Note: the PDK is modified. The flow below ran on ASAP7 with modified .lib files, in which the cells' delays, pin capacitances and power were randomly rescaled. The results are therefore not those of the original ASAP7. The other PDK files (.lef, .gds, wire RC) are unchanged.

## config.mk

```make
export PLATFORM = asap7
export DESIGN_NAME = mcp3201_responder
export DESIGN_NICKNAME = d
export VERILOG_FILES = /design/src/rtl/mcp3201_responder_pkg.sv /design/src/rtl/sync_edge.sv /design/src/rtl/mcp3201_responder.sv
export SDC_FILE = /design/constraint.sdc
export NUM_CORES = 1
export LEC_CHECK = 0
export ABC_AREA = 1
export BUFFER_PORTS_ARGS = -buffer_cell BUFx2_ASAP7_75t_R
export CAP_MARGIN = 20
export CORE_MARGIN = 1.2
export CORE_UTILIZATION = 65
export CORNER = WC
export DETAILED_ROUTE_END_ITERATION = 16
export HOLD_SLACK_MARGIN = 12.0
export MAX_ROUTING_LAYER = M5
export PLACE_DENSITY = 0.87
export SKIP_CTS_REPAIR_TIMING = 1
export SYNTH_ARGS = -nofsm -noshare
export SYNTH_HDL_FRONTEND = slang
export SYNTH_HIERARCHICAL = 1
export SYNTH_MINIMUM_KEEP_SIZE = 0
export SYNTH_SLANG_ARGS = --single-unit
export WC_NLDM_LIB_FILES = /design/modified/asap7sc7p5t_AO_RVT_SS_nldm_211120.lib /design/modified/asap7sc7p5t_INVBUF_RVT_SS_nldm_220122.lib /design/modified/asap7sc7p5t_OA_RVT_SS_nldm_211120.lib /design/modified/asap7sc7p5t_SIMPLE_RVT_SS_nldm_211120.lib /design/modified/asap7sc7p5t_SEQ_RVT_SS_nldm_220123.lib
```

## constraint.sdc

```tcl
# times in ps, capacitances in fF
create_clock -name clock -period 520 [get_ports clock]
set_input_delay 104 -clock clock [delete_from_list [all_inputs] [get_ports clock]]
set_output_delay 104 -clock clock [all_outputs]
set_load 2 [all_outputs]
```

## src/rtl/mcp3201_responder_pkg.sv

```systemverilog
// Shared types and constants for the MCP3201 ADC responder.
// Also holds the frame bit-order helper used by the output stage.
package mcp3201_responder_pkg;

    localparam int ADC_BITS        = 12;
    localparam int FRAME_MSB_EDGES = 14;
    localparam int FRAME_LSB_LAST  = 2 * ADC_BITS + 1;

    typedef enum logic [2:0] {
        ST_IDLE,
        ST_SAMPLE,
        ST_NULLB,
        ST_MSBF,
        ST_LSBF,
        ST_TAIL
    } state_t;

    // Bit driven after falling edge number e (1-based) of a frame.
    function automatic logic frame_bit(
        input logic [ADC_BITS-1:0] code,
        input logic [4:0]          e
    );
        logic b;
        b = 1'b0;
        if (e >= 5'd3 && e <= 5'(FRAME_MSB_EDGES)) begin
            b = code[4'(5'(FRAME_MSB_EDGES) - e)];
        end else if (e > 5'(FRAME_MSB_EDGES) &&
                     e <= 5'(FRAME_LSB_LAST)) begin
            b = code[4'(e - 5'(FRAME_MSB_EDGES))];
        end
        return b;
    endfunction

endpackage

```

## src/rtl/sync_edge.sv

```systemverilog
// Multi-flop synchronizer with one extra registered stage
// for rising/falling edge detection.
module sync_edge #(
    parameter int   STAGES    = 2,
    parameter logic RESET_VAL = 1'b0
) (
    input  logic clock,
    input  logic reset,
    input  logic d,
    output logic rise,
    output logic fall
);

    logic [STAGES-1:0] sync_q;
    logic              prev_q;

    always_ff @(posedge clock or negedge reset) begin
        if (!reset) begin
            sync_q <= {STAGES{RESET_VAL}};
            prev_q <= RESET_VAL;
        end else begin
            sync_q <= {sync_q[STAGES-2:0], d};
            prev_q <= sync_q[STAGES-1];
        end
    end

    assign rise = sync_q[STAGES-1] & ~prev_q;
    assign fall = ~sync_q[STAGES-1] & prev_q;

endmodule

```

## src/rtl/mcp3201_responder.sv

```systemverilog
// Emulates an MCP3201 12-bit SPI ADC towards an external master,
// serving codes from a one-word valid/ready holding register.
module mcp3201_responder
    import mcp3201_responder_pkg::*;
#(
    parameter int                  SYNC_STAGES = 2,
    parameter logic [ADC_BITS-1:0] IDLE_VALUE  = 12'h800
) (
    input  logic                clock,
    input  logic                reset,
    input  logic                adc_ssn,
    input  logic                adc_clk,
    output logic                adc_dat,
    output logic                adc_dat_oe,
    input  logic [ADC_BITS-1:0] sample_data,
    input  logic                sample_valid,
    output logic                sample_ready,
    output logic                frame_strb,
    output logic                underrun
);

    localparam logic [2:0] SETTLED = 3'(SYNC_STAGES + 1);

    logic ssn_rise, ssn_fall;
    logic clk_rise, clk_fall;

    sync_edge #(.STAGES(SYNC_STAGES), .RESET_VAL(1'b1)) u_ssn_sync (
        .clock (clock),
        .reset (reset),
        .d     (adc_ssn),
        .rise  (ssn_rise),
        .fall  (ssn_fall)
    );

    sync_edge #(.STAGES(SYNC_STAGES), .RESET_VAL(1'b0)) u_clk_sync (
        .clock (clock),
        .reset (reset),
        .d     (adc_clk),
        .rise  (clk_rise),
        .fall  (clk_fall)
    );

    state_t              state_q;
    logic [4:0]          edge_cnt_q;
    logic [4:0]          edge_nxt;
    logic [ADC_BITS-1:0] hold_q;
    logic [ADC_BITS-1:0] shift_q;
    logic                fresh_q;
    logic                underrun_q;
    logic                dat_q;
    logic                oe_q;
    logic                strb_q;
    logic                clk_hi_q;
    logic [2:0]          settle_q;
    logic                xfer;
    logic                start;
    logic                sck_fall;

    // A low ssn at reset release propagates as a fake fall; blank it.
    assign start    = ssn_fall & (settle_q == SETTLED);
    assign xfer     = sample_valid & ~fresh_q;
    assign sck_fall = clk_fall & clk_hi_q;
    assign edge_nxt = (edge_cnt_q == 5'd31) ? 5'd31 : edge_cnt_q + 5'd1;

    always_ff @(posedge clock or negedge reset) begin
        if (!reset) begin
            state_q    <= ST_IDLE;
            edge_cnt_q <= '0;
            hold_q     <= IDLE_VALUE;
            shift_q    <= IDLE_VALUE;
            fresh_q    <= 1'b0;
            underrun_q <= 1'b0;
            dat_q      <= 1'b0;
            oe_q       <= 1'b0;
            strb_q     <= 1'b0;
            clk_hi_q   <= 1'b0;
            settle_q   <= '0;
        end else begin
            strb_q <= 1'b0;
            if (settle_q != SETTLED) settle_q <= settle_q + 3'd1;
            if (clk_rise)      clk_hi_q <= 1'b1;
            else if (clk_fall) clk_hi_q <= 1'b0;

            if (xfer) hold_q <= sample_data;
            if (start)     fresh_q <= xfer;
            else if (xfer) fresh_q <= 1'b1;
            if (start && !fresh_q) underrun_q <= 1'b1;

            if (ssn_rise) begin
                strb_q     <= (state_q != ST_IDLE) &&
                              (edge_cnt_q >= 5'(FRAME_MSB_EDGES));
                state_q    <= ST_IDLE;
                edge_cnt_q <= '0;
                dat_q      <= 1'b0;
                oe_q       <= 1'b0;
            end else if (start) begin
                state_q    <= ST_SAMPLE;
                shift_q    <= hold_q;
                edge_cnt_q <= '0;
                dat_q      <= 1'b0;
                oe_q       <= 1'b0;
            end else if (sck_fall && state_q != ST_IDLE) begin
                edge_cnt_q <= edge_nxt;
                dat_q      <= frame_bit(shift_q, edge_nxt);
                unique case (state_q)
                    ST_SAMPLE: if (edge_nxt == 5'd2) begin
                        state_q <= ST_NULLB;
                        oe_q    <= 1'b1;
                    end
                    ST_NULLB: state_q <= ST_MSBF;
                    ST_MSBF: if (edge_nxt == 5'(FRAME_MSB_EDGES + 1))
                        state_q <= ST_LSBF;
                    ST_LSBF: if (edge_nxt == 5'(FRAME_LSB_LAST + 1))
                        state_q <= ST_TAIL;
                    default: ;
                endcase
            end
        end
    end

    assign adc_dat      = dat_q;
    assign adc_dat_oe   = oe_q;
    assign frame_strb   = strb_q;
    assign underrun     = underrun_q;
    assign sample_ready = ~fresh_q;

endmodule

```

## asap7_excerpts/config.mk

```make
# Excerpt of asap7/config.mk
# A value set with ?= is a default, which the design's own settings replace.
export DONT_USE_CELLS          = *x1p*_ASAP7* *xp*_ASAP7*
export DONT_USE_CELLS          += SDF* ICG*
export PLACE_DENSITY ?= 0.60
export MIN_ROUTING_LAYER       ?= M2
export MIN_CLK_ROUTING_LAYER   ?= M4
export MAX_ROUTING_LAYER       ?= M7
```

## asap7_excerpts/tech.lef

```lef
# Excerpt of asap7/lef/asap7_tech_1x_201209.lef
LAYER M1
  TYPE ROUTING ;
  DIRECTION VERTICAL ;
  PITCH 0.036 ;
  WIDTH 0.018 ;
END M1
LAYER M2
  TYPE ROUTING ;
  DIRECTION HORIZONTAL ;
  WIDTH 0.018 ;
  PITCH 0.045 0.036 ;
END M2
LAYER M3
  TYPE ROUTING ;
  DIRECTION VERTICAL ;
  PITCH 0.036 ;
  WIDTH 0.018 ;
END M3
LAYER M4
  TYPE ROUTING ;
  DIRECTION HORIZONTAL ;
  PITCH 0.048 ;
  WIDTH 0.024 ;
END M4
LAYER M5
  TYPE ROUTING ;
  DIRECTION VERTICAL ;
  PITCH 0.048 ;
  WIDTH 0.024 ;
END M5
LAYER M6
  TYPE ROUTING ;
  DIRECTION HORIZONTAL ;
  PITCH 0.064 ;
  WIDTH 0.032 ;
END M6
LAYER M7
  TYPE ROUTING ;
  DIRECTION VERTICAL ;
  PITCH 0.064 ;
  WIDTH 0.032 ;
  TYPE ROUTING ;
  DIRECTION VERTICAL ;
END M7
# Excerpt of asap7/lef/asap7sc7p5t_28_R_1x_220121a.lef
SITE asap7sc7p5t
  CLASS CORE ;
  SIZE 0.054 BY 0.270 ;
END asap7sc7p5t
```

## asap7_excerpts/setRC.tcl

```tcl
# Excerpt of asap7/setRC.tcl
# kohm/um and fF/um, for estimates until the routed wires are extracted.
set_layer_rc -layer M2 -resistance 4.62311E-02 -capacitance 1.84542E-01
set_layer_rc -layer M3 -resistance 3.63251E-02 -capacitance 1.53955E-01
set_layer_rc -layer M4 -resistance 2.03083E-02 -capacitance 1.89434E-01
set_layer_rc -layer M5 -resistance 1.93005E-02 -capacitance 1.71593E-01
set_layer_rc -layer M6 -resistance 1.18619E-02 -capacitance 1.76146E-01
set_layer_rc -layer M7 -resistance 1.25311E-02 -capacitance 1.47030E-01
set_wire_rc -signal -resistance 3.23151E-02 -capacitance 1.73323E-01
set_wire_rc -clock -resistance 5.13971E-02 -capacitance 1.44549E-01
```

## asap7_excerpts/modified/cells.lib

```liberty
/* modified .lib: these are not the original PDK's values */
/* Excerpt of the modified library that the flow read. Cells: for some kinds of gate, the type with
   the most total area after synthesis of the first run. Some cells of the worst setup path after
   layout of the first run are included. Some of that path's arcs have their delay table, with only
   the index points near the path's slews and loads. The other tables are samples, cut to their
   first index points. Units and nominal conditions, the same in each file, are given once. Other
   cells, attributes and tables are omitted. */
/* /design/modified/asap7sc7p5t_AO_RVT_SS_nldm_211120.lib (modified) */
library (asap7sc7p5t_AO_RVT_SS_nldm_211120) {
  delay_model : table_lookup;
  capacitive_load_unit (1,ff);
  leakage_power_unit : "1pW";
  time_unit : "1ps";
  voltage_unit : "1V";
  nom_voltage : 0.63;
  lu_table_template (delay_template_7x7_x1) {
    variable_1 : input_net_transition;
    variable_2 : total_output_net_capacitance;
  }
  power_lut_template (power_template_7x7_x1) {
    variable_1 : input_transition_time;
    variable_2 : total_output_net_capacitance;
  }
  cell (AO21x1_ASAP7_75t_R) {
    area : 0.08748;
    leakage_power () {
      value : 877.564;
    }
    pin (Y) {
      direction : output;
      function : "(A1 * A2) + (B)";
      max_capacitance : 46.08;
      timing () {
        related_pin : "A1";
        timing_sense : positive_unate;
        timing_type : combinational;
        cell_rise (delay_template_7x7_x1) {
          index_1 ("10, 20, 40, 80");
          index_2 ("1.44, 2.88");
          values ( \
            "29.4583, 38.5932", \
            "31.7324, 40.8703", \
            "35.9303, 45.1112", \
            "42.1351, 51.459" \
          );
        }
      }
      internal_power () {
        related_pin : "B";
        when : "(!A1 * !A2)";
        rise_power (power_template_7x7_x1) {
          index_1 ("5, 10, 20");
          index_2 ("0.72, 1.44");
          values ( \
            "0.0577972, 0.0596932", \
            "0.056123, 0.0580924", \
            "0.0530448, 0.0547873" \
          );
        }
      }
    }
    pin (A1) {
      direction : input;
      capacitance : 0.488781;
    }
    pin (A2) {
      direction : input;
      capacitance : 0.501839;
    }
    pin (B) {
      direction : input;
      capacitance : 0.502684;
    }
  }
}
/* /design/modified/asap7sc7p5t_INVBUF_RVT_SS_nldm_220122.lib (modified) */
library (asap7sc7p5t_INVBUF_RVT_SS_nldm_211120) {
  lu_table_template (delay_template_7x7_x1) {
    variable_1 : input_net_transition;
    variable_2 : total_output_net_capacitance;
  }
  cell (BUFx2_ASAP7_75t_R) {
    area : 0.0729;
    leakage_power () {
      value : 1489.86;
    }
    pin (Y) {
      direction : output;
      function : "A";
      max_capacitance : 92.16;
      timing () {
        related_pin : "A";
        timing_sense : positive_unate;
        timing_type : combinational;
        cell_rise (delay_template_7x7_x1) {
          index_1 ("5, 10");
          index_2 ("1.44, 2.88");
          values ( \
            "14.1561, 17.2288", \
            "15.2564, 18.3428" \
          );
        }
      }
    }
    pin (A) {
      direction : input;
      capacitance : 0.501435;
    }
  }
  cell (INVx1_ASAP7_75t_R) {
    area : 0.04374;
    leakage_power () {
      value : 297.006;
    }
    pin (Y) {
      direction : output;
      function : "!A";
      max_capacitance : 46.08;
      timing () {
        related_pin : "A";
        timing_sense : negative_unate;
        timing_type : combinational;
        cell_rise (delay_template_7x7_x1) {
          index_1 ("5, 10");
          index_2 ("0.72, 1.44, 2.88");
          values ( \
            "6.35906, 9.35891, 15.2824", \
            "7.49152, 10.5121, 16.4423" \
          );
        }
      }
    }
    pin (A) {
      direction : input;
      capacitance : 0.54404;
    }
  }
}
/* /design/modified/asap7sc7p5t_OA_RVT_SS_nldm_211120.lib (modified) */
library (asap7sc7p5t_OA_RVT_SS_nldm_211120) {
  lu_table_template (delay_template_7x7_x1) {
    variable_1 : input_net_transition;
    variable_2 : total_output_net_capacitance;
  }
  cell (OA21x2_ASAP7_75t_R) {
    area : 0.10206;
    pin (Y) {
      direction : output;
      function : "(A1 * B) + (A2 * B)";
      max_capacitance : 92.16;
      timing () {
        related_pin : "A1";
        timing_sense : positive_unate;
        timing_type : combinational;
        cell_rise (delay_template_7x7_x1) {
          index_1 ("20, 40");
          index_2 ("1.44, 2.88, 5.76");
          values ( \
            "30.959, 36.0476, 44.9691", \
            "36.7154, 41.7862, 50.6394" \
          );
        }
      }
    }
    pin (A1) {
      direction : input;
      capacitance : 0.523265;
    }
    pin (A2) {
      direction : input;
      capacitance : 0.553782;
    }
    pin (B) {
      direction : input;
      capacitance : 0.54224;
    }
  }
  cell (OAI21x1_ASAP7_75t_R) {
    area : 0.11664;
    leakage_power () {
      value : 1088.25;
    }
    pin (Y) {
      direction : output;
      function : "(!A1 * !A2) + (!B)";
      max_capacitance : 46.08;
    }
    pin (A1) {
      direction : input;
      capacitance : 1.0488;
    }
    pin (A2) {
      direction : input;
      capacitance : 0.891854;
    }
    pin (B) {
      direction : input;
      capacitance : 1.19091;
    }
  }
}
/* /design/modified/asap7sc7p5t_SIMPLE_RVT_SS_nldm_211120.lib (modified) */
library (asap7sc7p5t_SIMPLE_RVT_SS_nldm_211120) {
  lu_table_template (delay_template_7x7_x1) {
    variable_1 : input_net_transition;
    variable_2 : total_output_net_capacitance;
  }
  power_lut_template (power_template_7x7_x1) {
    variable_1 : input_transition_time;
    variable_2 : total_output_net_capacitance;
  }
  cell (AND3x1_ASAP7_75t_R) {
    area : 0.08748;
    leakage_power () {
      value : 1100.69;
    }
    pin (Y) {
      direction : output;
      function : "(A * B * C)";
      max_capacitance : 46.08;
      timing () {
        related_pin : "B";
        timing_sense : positive_unate;
        timing_type : combinational;
        cell_rise (delay_template_7x7_x1) {
          index_1 ("20, 40");
          index_2 ("1.44, 2.88");
          values ( \
            "39.3449, 48.6768", \
            "43.609, 52.9261" \
          );
        }
      }
    }
    pin (A) {
      direction : input;
      capacitance : 0.548668;
    }
    pin (B) {
      direction : input;
      capacitance : 0.511133;
    }
    pin (C) {
      direction : input;
      capacitance : 0.510343;
    }
  }
  cell (NAND2x1_ASAP7_75t_R) {
    area : 0.08748;
    leakage_power () {
      value : 479.353;
    }
    pin (Y) {
      direction : output;
      function : "(!A) + (!B)";
      max_capacitance : 46.08;
    }
    pin (A) {
      direction : input;
      capacitance : 1.26711;
    }
    pin (B) {
      direction : input;
      capacitance : 1.26649;
    }
  }
  cell (NAND2x2_ASAP7_75t_R) {
    area : 0.1458;
    pin (Y) {
      direction : output;
      function : "(!A) + (!B)";
      max_capacitance : 92.16;
      timing () {
        related_pin : "B";
        timing_sense : negative_unate;
        timing_type : combinational;
        cell_fall (delay_template_7x7_x1) {
          index_1 ("40, 80, 160");
          index_2 ("5.76, 11.52, 23.04");
          values ( \
            "22.4428, 31.8497, 50.1407", \
            "29.6238, 41.4924, 60.3216", \
            "38.9724, 55.5007, 79.7014" \
          );
        }
      }
    }
    pin (A) {
      direction : input;
      capacitance : 2.45397;
    }
    pin (B) {
      direction : input;
      capacitance : 2.618;
    }
  }
  cell (NOR2x1_ASAP7_75t_R) {
    area : 0.08748;
    leakage_power () {
      value : 1109.07;
    }
    pin (Y) {
      direction : output;
      function : "(!A * !B)";
      max_capacitance : 46.08;
      timing () {
        related_pin : "B";
        timing_sense : negative_unate;
        timing_type : combinational;
        cell_rise (delay_template_7x7_x1) {
          index_1 ("40, 80");
          index_2 ("0.72, 1.44, 2.88");
          values ( \
            "17.2143, 22.564, 31.0467", \
            "21.3497, 28.3858, 39.8681" \
          );
        }
      }
      internal_power () {
        related_pin : "B";
        rise_power (power_template_7x7_x1) {
          index_1 ("5, 10, 20");
          index_2 ("0.72, 1.44, 2.88");
          values ( \
            "0.146832, 0.148969, 0.150142", \
            "0.142895, 0.145458, 0.147602", \
            "0.139719, 0.141804, 0.145006" \
          );
        }
      }
    }
    pin (A) {
      direction : input;
      capacitance : 0.846185;
    }
    pin (B) {
      direction : input;
      capacitance : 0.860089;
    }
  }
  cell (OR2x2_ASAP7_75t_R) {
    area : 0.08748;
    leakage_power () {
      value : 1556.13;
    }
    pin (Y) {
      direction : output;
      function : "(A) + (B)";
      max_capacitance : 92.16;
      timing () {
        related_pin : "A";
        timing_sense : positive_unate;
        timing_type : combinational;
        cell_rise (delay_template_7x7_x1) {
          index_1 ("5, 10, 20");
          index_2 ("1.44, 2.88");
          values ( \
            "22.794, 27.4306", \
            "24.4395, 29.0716", \
            "27.5572, 32.1774" \
          );
        }
      }
    }
    pin (A) {
      direction : input;
      capacitance : 0.525068;
    }
    pin (B) {
      direction : input;
      capacitance : 0.540371;
    }
  }
  cell (TIEHIx1_ASAP7_75t_R) {
    area : 0.04374;
    leakage_power () {
      value : 0.609401;
    }
    pin (H) {
      direction : output;
      function : "1";
    }
  }
  cell (XOR2x2_ASAP7_75t_R) {
    area : 0.16038;
    leakage_power () {
      value : 1942;
    }
    pin (Y) {
      direction : output;
      function : "(A * !B) + (!A * B)";
      max_capacitance : 92.16;
      timing () {
        related_pin : "A";
        timing_sense : positive_unate;
        timing_type : combinational;
        when : "!B";
        cell_rise (delay_template_7x7_x1) {
          index_1 ("5, 10, 20");
          index_2 ("1.44, 2.88, 5.76");
          values ( \
            "21.3818, 25.3338, 32.1433", \
            "22.3246, 26.2682, 33.0728", \
            "23.9487, 27.8922, 34.6858" \
          );
        }
      }
    }
    pin (A) {
      direction : input;
      capacitance : 0.881145;
    }
    pin (B) {
      direction : input;
      capacitance : 0.937202;
    }
  }
}
/* /design/modified/asap7sc7p5t_SEQ_RVT_SS_nldm_220123.lib (modified) */
library (asap7sc7p5t_SEQ_RVT_SS_nldm_220123) {
  lu_table_template (delay_template_7x7) {
    variable_1 : input_net_transition;
    variable_2 : total_output_net_capacitance;
  }
  power_lut_template (passive_power_template_7x1) {
    variable_1 : input_transition_time;
  }
  cell (DFFASRHQNx1_ASAP7_75t_R) {
    area : 0.37908;
    leakage_power () {
      value : 1801.98;
    }
    pin (QN) {
      direction : output;
      function : "IQN";
      max_capacitance : 46.08;
      timing () {
        related_pin : "CLK";
        timing_sense : non_unate;
        timing_type : rising_edge;
        cell_rise (delay_template_7x7) {
          index_1 ("20, 40, 80");
          index_2 ("5.76, 11.52");
          values ( \
            "67.4563, 88.4039", \
            "71.1968, 92.178", \
            "77.0839, 98.0597" \
          );
        }
      }
    }
    pin (CLK) {
      direction : input;
      capacitance : 0.438322;
      internal_power () {
        when : "(!D * !RESETN * !SETN * !QN)";
        rise_power (passive_power_template_7x1) {
          index_1 ("5, 10");
          values ( \
            "0.193164, 0.191733" \
          );
        }
      }
    }
    pin (D) {
      direction : input;
      capacitance : 0.533089;
    }
    pin (RESETN) {
      direction : input;
      capacitance : 0.711065;
    }
    pin (SETN) {
      direction : input;
      capacitance : 1.03667;
    }
    ff (IQN,IQNN) {
      clear : "!SETN";
      clocked_on : "CLK";
      next_state : "!D";
      preset : "!RESETN";
    }
  }
}
```

# results with the modified .lib
# The excerpt's cells in the synthesized netlist of the first run
# synth_cell_usage
lib_cell	count	area_um2
DFFASRHQNx1	47	17.817
NOR2x1	53	4.636
AO21x1	32	2.799
INVx1	53	2.318
OAI21x1	18	2.100
NAND2x1	15	1.312
AND3x1	14	1.225
BUFx2	6	0.437
XOR2x2	2	0.321
OA21x2	3	0.306
NAND2x2	2	0.292
OR2x2	2	0.175
TIEHIx1	3	0.131
other types (12)	36	4.403
all cells	286	38.272

# Worst setup path after layout of the first run, arc by arc
# Loads are pin plus wire capacitance. Wire resistance can move a delay away from a plain table lookup.
# layout_path_start
kind	register -> register
launch_clk_at_ps	45.5
# layout_arcs
lib_cell	pins	edge_in_out	input_wire_delay_ps	input_slew_ps	load_fF	cell_delay_ps
DFFASRHQNx1	CLK -> QN	rise -> rise	0.0	37.9	8.80	81.5
NOR2x2	B -> Y	rise -> fall	0.8	80.0	6.28	40.0
NAND3x1	B -> Y	fall -> rise	0.4	43.2	11.31	72.5
NAND2x2	B -> Y	rise -> fall	1.0	135.8	5.81	36.0
NOR2x1	B -> Y	fall -> rise	0.3	43.8	0.57	16.4
AO21x1	A1 -> Y	rise -> rise	0.0	20.6	2.14	36.2
AND3x1	B -> Y	rise -> rise	0.3	36.2	1.93	45.9
OA21x2	A1 -> Y	rise -> rise	0.1	33.8	0.59	31.9
# layout_capture
arrival_time_ps	409.0
required_time_ps	548.2
slack_ps	139.2

# results with the modified .lib
==> results of run 1 <==
==> per-stage QoR <==
step	util	instance area (um2)	power (W)	hold WS, ps	instances
global route	0.787	43.7	0.000201	31.8	406
global placement	0.770	42.7	0.000143	34.7	398
floorplan	-	40.2	0.000135	34.6	330
finish	0.787	43.7	0.000193	31.3	406
CTS	0.787	43.7	0.000193	30.4	406
detailed placement	0.770	42.7	0.000144	35.3	398
==> cells by family after synthesis <==
| logic type | Yosys count |
|---|---|
| AO/OA/AOI/OAI | 69 |
| XOR/XNOR | 3 |
| buffers and inverters | 62 |
| flip-flops | 47 |
| other | 3 |
| AND/OR/NAND/NOR | 102 |
==> layout make-up <==
| type | instances | share of cell area |
|---|---|---|
| Timing Repair Buffer | 21 | 0.0350 |
| Multi-Input combinational cell | 174 | 0.395 |
| Sequential cell | 47 | 0.408 |
| Tap cell | 54 | 0.0360 |
| Inverter | 55 | 0.0571 |
| Tie cell | 47 | 0.0470 |
| Clock buffer | 8 | 0.0224 |
==> worst paths after layout <==
kind                                                  end  slack, ps
min reg2reg                u_clk_sync/sync_q[1]$_DFF_PN0_         31
min                        u_clk_sync/sync_q[1]$_DFF_PN0_         31
max reg2reg                        state_q[2]$_DFFE_PN0P_        139
min in group asynchronous           hold_q[2]$_DFFE_PN0P_         99
max in group asynchronous  u_ssn_sync/sync_q[0]$_DFF_PN1_        354
max                                state_q[2]$_DFFE_PN0P_        139
==> flip-flops by register name, summed over array words and instances (netlist names) <==
signal and flops:
clk_hi_q 1, hold_q 12, u_ssn_sync/sync_q 2, u_clk_sync/sync_q 2
frame_strb 1, shift_q 12, fresh_q 1, underrun 1
edge_cnt_q 5, state_q 3, adc_dat 1, settle_q 3
u_clk_sync/prev_q 1, u_ssn_sync/prev_q 1, adc_dat_oe 1
==> routing by layer <==
metal	GRT usage	wire, um	share of wire	vias to the layer above
M6	-	0	0	0
M4	0.0177	50	0.086	14
M3	0.161	298	0.51	133
M5	0.0155	10	0.017	0
M2	0.176	220	0.38	1278
M7	-	0	0	-
M1	-	-	-	971
==> cell usage in the layout, fill, tap and decap left out, types with 4 or more instances in the layout <==
cell,synthesis,final
NOR2x2,6,6
AO22x1,4,4
TIEHIx1,3,47
DFFASRHQNx1,47,47
AOI21x1,11,11
NAND2x1,15,15
AO21x1,32,32
NOR2x1,53,53
INVx1,53,53
BUFx2,6,26
OAI21x1,18,18
AND2x2,4,4
AND3x1,14,14
==> power groups by stage <==
stage	combinational [W]	sequential [W]	clock [W]
CTS	0.0000508	0.0000914	0.0000511
global placement	0.0000500	0.0000928	0
global route	0.0000547	0.0000925	0.0000538
finish	0.0000509	0.0000915	0.0000508
floorplan	0.0000445	0.0000907	0
detailed placement	0.0000508	0.0000929	0
==> flow_summary.ini, run 1 <==
[pwr]
p_sw_w = 0.0000660
p_per_area_mw_per_mm2 = 4420
swShare = 0.342
ir_worst_vdd_v = 0.00138
p_seq_frac = 0.474
leakagePower_nw = 246
p_clk_frac = 0.263
combPwrFrac = 0.263
p_int_w = 0.000127

[timing]
relSlewSlack = 0.391
finalCriticalPeriod_ps = 381
slew_viol_final = 0
fmax_mhz = 2630
setup_violations = 0
worst_pin_slew_ps = 195
fin_crit_sh = 0.732
tns_ps = 0
setup_ws_ps = 139
rsz0062_at_grt = no
finalHoldViolCount = 0
clock_skew_ps = 5.90

[critical_path]
timing.critical_path.from = edge_cnt_q[1]$_DFFE_PN0P_
critPathKind = reg2reg
crit_arrival_ps = 409
path_cells = NOR2x2 -> NAND3x1 -> NAND2x2 -> NOR2x1 -> AO21x1 -> AND3x1 -> OA21x2
critical_path.top_delay_family = simple AND/OR/NAND/NOR gates
path_depth = 7
required_ps = 548
endpoint_kind = flop
r2r_cells = 7
start_kind = flop
critPathSlowestCell = DFFASRHQNx1
critPathMaxStageDelay_ps = 82
cp_max_fo = 8
crit_buf_inv = 0
reg2reg_from = edge_cnt_q[1]$_DFFE_PN0P_

[placed_design]
place_congestion = 0.664
dp_worst_setup_slack_ps = 149
hpwl_um = 469
port_buffers = 21

[drt]
route.detailed.drc = 0
via_per_inst = 5.90
drt_iter0_markers = 26
drtPass1Iterations = 4
final_antenna_net_count = 0
drt_wl_total_um = 579
num_vias = 2396
wl_per_cell_um = 1.43

[synthesis]
async_flop_share = 1.00
netlist_top_cells_count = 53 x INVx1, 53 x NOR2x1, 47 x DFFASRHQNx1, 32 x AO21x1, 18 x OAI21x1
synth_cell_types = 25
syn_inst = 286
synth-xor-area-share = 0.0126
synth_area_leaders = DFFASRHQNx1 47%, NOR2x1 12%, AO21x1 7.3%
ys_warn_count = 34
ys.flop_type = DFFASRHQNx1
synth-simple-area-share = 0.252
yosys_register_bits = 47
synth_compound_area_frac = 0.186
yosys.area.top_type_share = 0.466
synth_area_um2 = 38.3
avgSynthCellArea_um2 = 0.134
synth_top_area_cell = DFFASRHQNx1
synthAdderAreaFrac = 0
synth-seq-area-share = 0.466
synth_comb_area_leader = simple AND/OR/NAND/NOR gates

[global_route]
grt_pass1_wl_um = 997
grt_pass1_vias = 2299
grt_use_total = 0.0992
grt_max_degree = 48
grt_overflow = 0

[final_layout]
regArea_um2 = 17.8
antenna_cells = 0
layout.nets = 368
drive_gt1_frac = 0.148
fillers = 281
area_growth_pct = 14.2
multi_input_area_um2 = 17.2

[worst_hold_path]
holdPathStages = 1
min_from = u_clk_sync/sync_q[0]$_DFF_PN0_
hold_class = reg2reg

[die]
dieArea_um2 = 101
die_h_um = 10.1
core_um2 = 55.5
die_x_um = 10.1
placementRows = 27
io_pins = 22
start_util = 0.690

[cts]
htree_levels = 2
clkTransAtPathRegs_ps = 38
clock_latency_ps = 46
cts_tree = built
cts_root_buffer = BUFx2
cts_buffers = 5
cts_buffer_depth = 2
cts.sinks = 47

[run_status]
outcome = complete, no violations

[flow_run]
cap_violations = 0
Note: power is estimated with default switching activity, not from simulation.
==> run 2: changes to the inputs <==
Settings changed: ABC_AREA 1 to 0, CORE_UTILIZATION 65 to 54, PLACE_DENSITY 0.87 to 0.78.
Clock period 520 ps to 340 ps, I/O delays scaled along.
# results with the modified .lib
==> flow_summary.ini, run 2 <==
[run_status]
outcome = complete, no violations

[cts]
clock_latency_ps = 47
cts_buffers = 5
cts_buffer_depth = 2
clkTransAtPathRegs_ps = 39
htree_levels = 2
cts_root_buffer = BUFx2
cts.sinks = 47
cts_tree = built

[pwr]
ir_worst_vdd_v = 0.00244
leakagePower_nw = 242
p_per_area_mw_per_mm2 = 6610
p_sw_w = 0.000102
p_clk_frac = 0.215
swShare = 0.361
p_int_w = 0.000181
combPwrFrac = 0.272
p_seq_frac = 0.513

[final_layout]
fillers = 384
final_cells = 386
multi_input_area_um2 = 16.6
top_regs = hold_q: 12 flops, shift_q: 12 flops, edge_cnt_q: 5 flops
area_growth_pct = 15.0
layout_common_cells = 47 x DFFASRHQNx1, 47 x TIEHIx1, 36 x BUFx2, 25 x INVx1, 25 x AO21x1
layout.nets = 342
regArea_um2 = 17.8
drive_gt1_frac = 0.276
antenna_cells = 0
final_area_um2 = 42.9
final_util = 0.641

[global_route]
grt_use_total = 0.0879
grt_pass1_vias = 2299
grt_max_degree = 26
grt_pass1_wl_um = 1010
grt_overflow = 0

[drt]
num_vias = 2402
via_per_inst = 6.22
route.detailed.drc = 0
drt_wl_total_um = 582
drt_iter0_markers = 56
wl_per_cell_um = 1.51
drtPass1Iterations = 4
final_antenna_net_count = 0

[synthesis]
yosysMostFrequentCell = DFFASRHQNx1
synth_cell_types = 33
syn_inst = 257
synth-seq-area-share = 0.477
synth_area_leaders = DFFASRHQNx1 48%, AO21x1 5.9%, NOR2x1 5.2%
avgSynthCellArea_um2 = 0.145
ys_warn_count = 34
yosys_register_bits = 47
ys.flop_type = DFFASRHQNx1
synth_top_area_cell = DFFASRHQNx1
yosys.area.top_type_share = 0.477
netlist_top_cells_count = 47 x DFFASRHQNx1, 25 x AO21x1, 25 x INVx1, 22 x NOR2x1, 17 x AND2x2
synth_area_um2 = 37.3
async_flop_share = 1.00

[timing]
slew_viol_final = 0
holdWs_ps = 17.6
worst_pin_slew_ps = 124
fmax_mhz = 3000
finalCriticalPeriod_ps = 334
setup_violations = 0
relSlewSlack = 0.613
clock_skew_ps = 4.90
finalHoldViolCount = 0
rsz0062_at_grt = yes
fin_crit_sh = 0.981

[critical_path]
crit_arrival_ps = 364
r2r_slack_ps = 6
endpoint_kind = flop
endpoint = state_q[0]$_DFFE_PN0P_
critPathKind = reg2reg
reg2reg_from = edge_cnt_q[2]$_DFFE_PN0P_
cp_max_fo = 16
timing.critical_path.from = edge_cnt_q[2]$_DFFE_PN0P_
r2r_cells = 7
required_ps = 370
start_kind = flop
r2r_end = state_q[0]$_DFFE_PN0P_

[placed_design]
hpwl_um = 452
port_buffers = 21
dp_cells = 378
placed_cell_area_um2 = 42.1
place_congestion = 0.670

[die]
die_h_um = 10.7
core_um2 = 66.9
io_pins = 22
die_x_um = 10.7
start_util = 0.558
placementRows = 30
dieArea_um2 = 115

[worst_hold_path]
hold_class = in2reg
holdPathStages = 1

[flow_run]
cap_violations = 0
[run 2: power groups by stage]
stage,combinational (W),sequential [W],clock [W]
6_report,0.0000771,0.000146,0.0000609
5_1_grt,0.0000822,0.000147,0.0000660
4_1_cts,0.0000769,0.000146,0.0000622
3_5_place_dp,0.0000766,0.000148,0
3_3_place_gp,0.0000754,0.000148,0
2_1_floorplan,0.0000645,0.000146,0
[run 2: logic make-up after synthesis]
group	count (synthesis)	share of synthesized area
XOR/XNOR	2	0.00859
buffers and inverters	46	0.0773
AND/OR/NAND/NOR	90	0.230
flip-flops	47	0.477
AO/OA/AOI/OAI	69	0.203
other	3	0.00351
[run 2: metrics by stage]
| stage | TNS (ps) | power (W) | setup slack (ps) |
|---|---|---|---|
| final | 0 | 0.000284 | 6.29 |
| after global routing | -2.50 | 0.000296 | -2.50 |
| after CTS | 0 | 0.000285 | 5.09 |
| after detailed placement | 0 | 0.000225 | 6.65 |
| after global placement | 0 | 0.000224 | 8.95 |
| after floorplan | -6.19 | 0.000211 | -6.19 |
[run 2: cell type report]
cell class                      count  area share
Inverter                           27      0.0302
Tie cell                           47      0.0479
Tap cell                           60      0.0408
Sequential cell                    47       0.415
Multi-Input combinational cell    161       0.388
Timing Repair Buffer               36      0.0628
Clock inverter                      2     0.00442
Clock buffer                        6      0.0112
[run 2: worst min-delay path by stage]
stage	startpoint	endpoint	slack [ps]
floorplan	u_clk_sync/sync_q[0]$_DFF_PN0_	u_clk_sync/sync_q[1]$_DFF_PN0_	35
global placement	u_ssn_sync/sync_q[0]$_DFF_PN1_	u_ssn_sync/sync_q[1]$_DFF_PN1_	35
detailed placement	u_ssn_sync/sync_q[0]$_DFF_PN1_	u_ssn_sync/sync_q[1]$_DFF_PN1_	35
CTS	adc_ssn	u_ssn_sync/sync_q[0]$_DFF_PN1_	16
global route	adc_ssn	u_ssn_sync/sync_q[0]$_DFF_PN1_	13
finish	adc_ssn	u_ssn_sync/sync_q[0]$_DFF_PN1_	18
[run 2: critical path: stages (launching register included)]
cell         delay (ps)
DFFASRHQNx1          51
BUFx3                31
AND3x1               42
AND5x1               59
OA31x2               34
OA211x2              36
AO32x1               34
OA21x2               28
[run 2: per-layer routing]
| layer | wire, um | track usage | part of all wire |
|---|---|---|---|
| M2 | 240 | 0.160 | 0.41 |
| M3 | 283 | 0.134 | 0.49 |
| M4 | 45 | 0.0176 | 0.077 |
| M5 | 13 | 0.0175 | 0.022 |
| M6 | 0 | - | 0 |
| M7 | 0 | - | 0 |
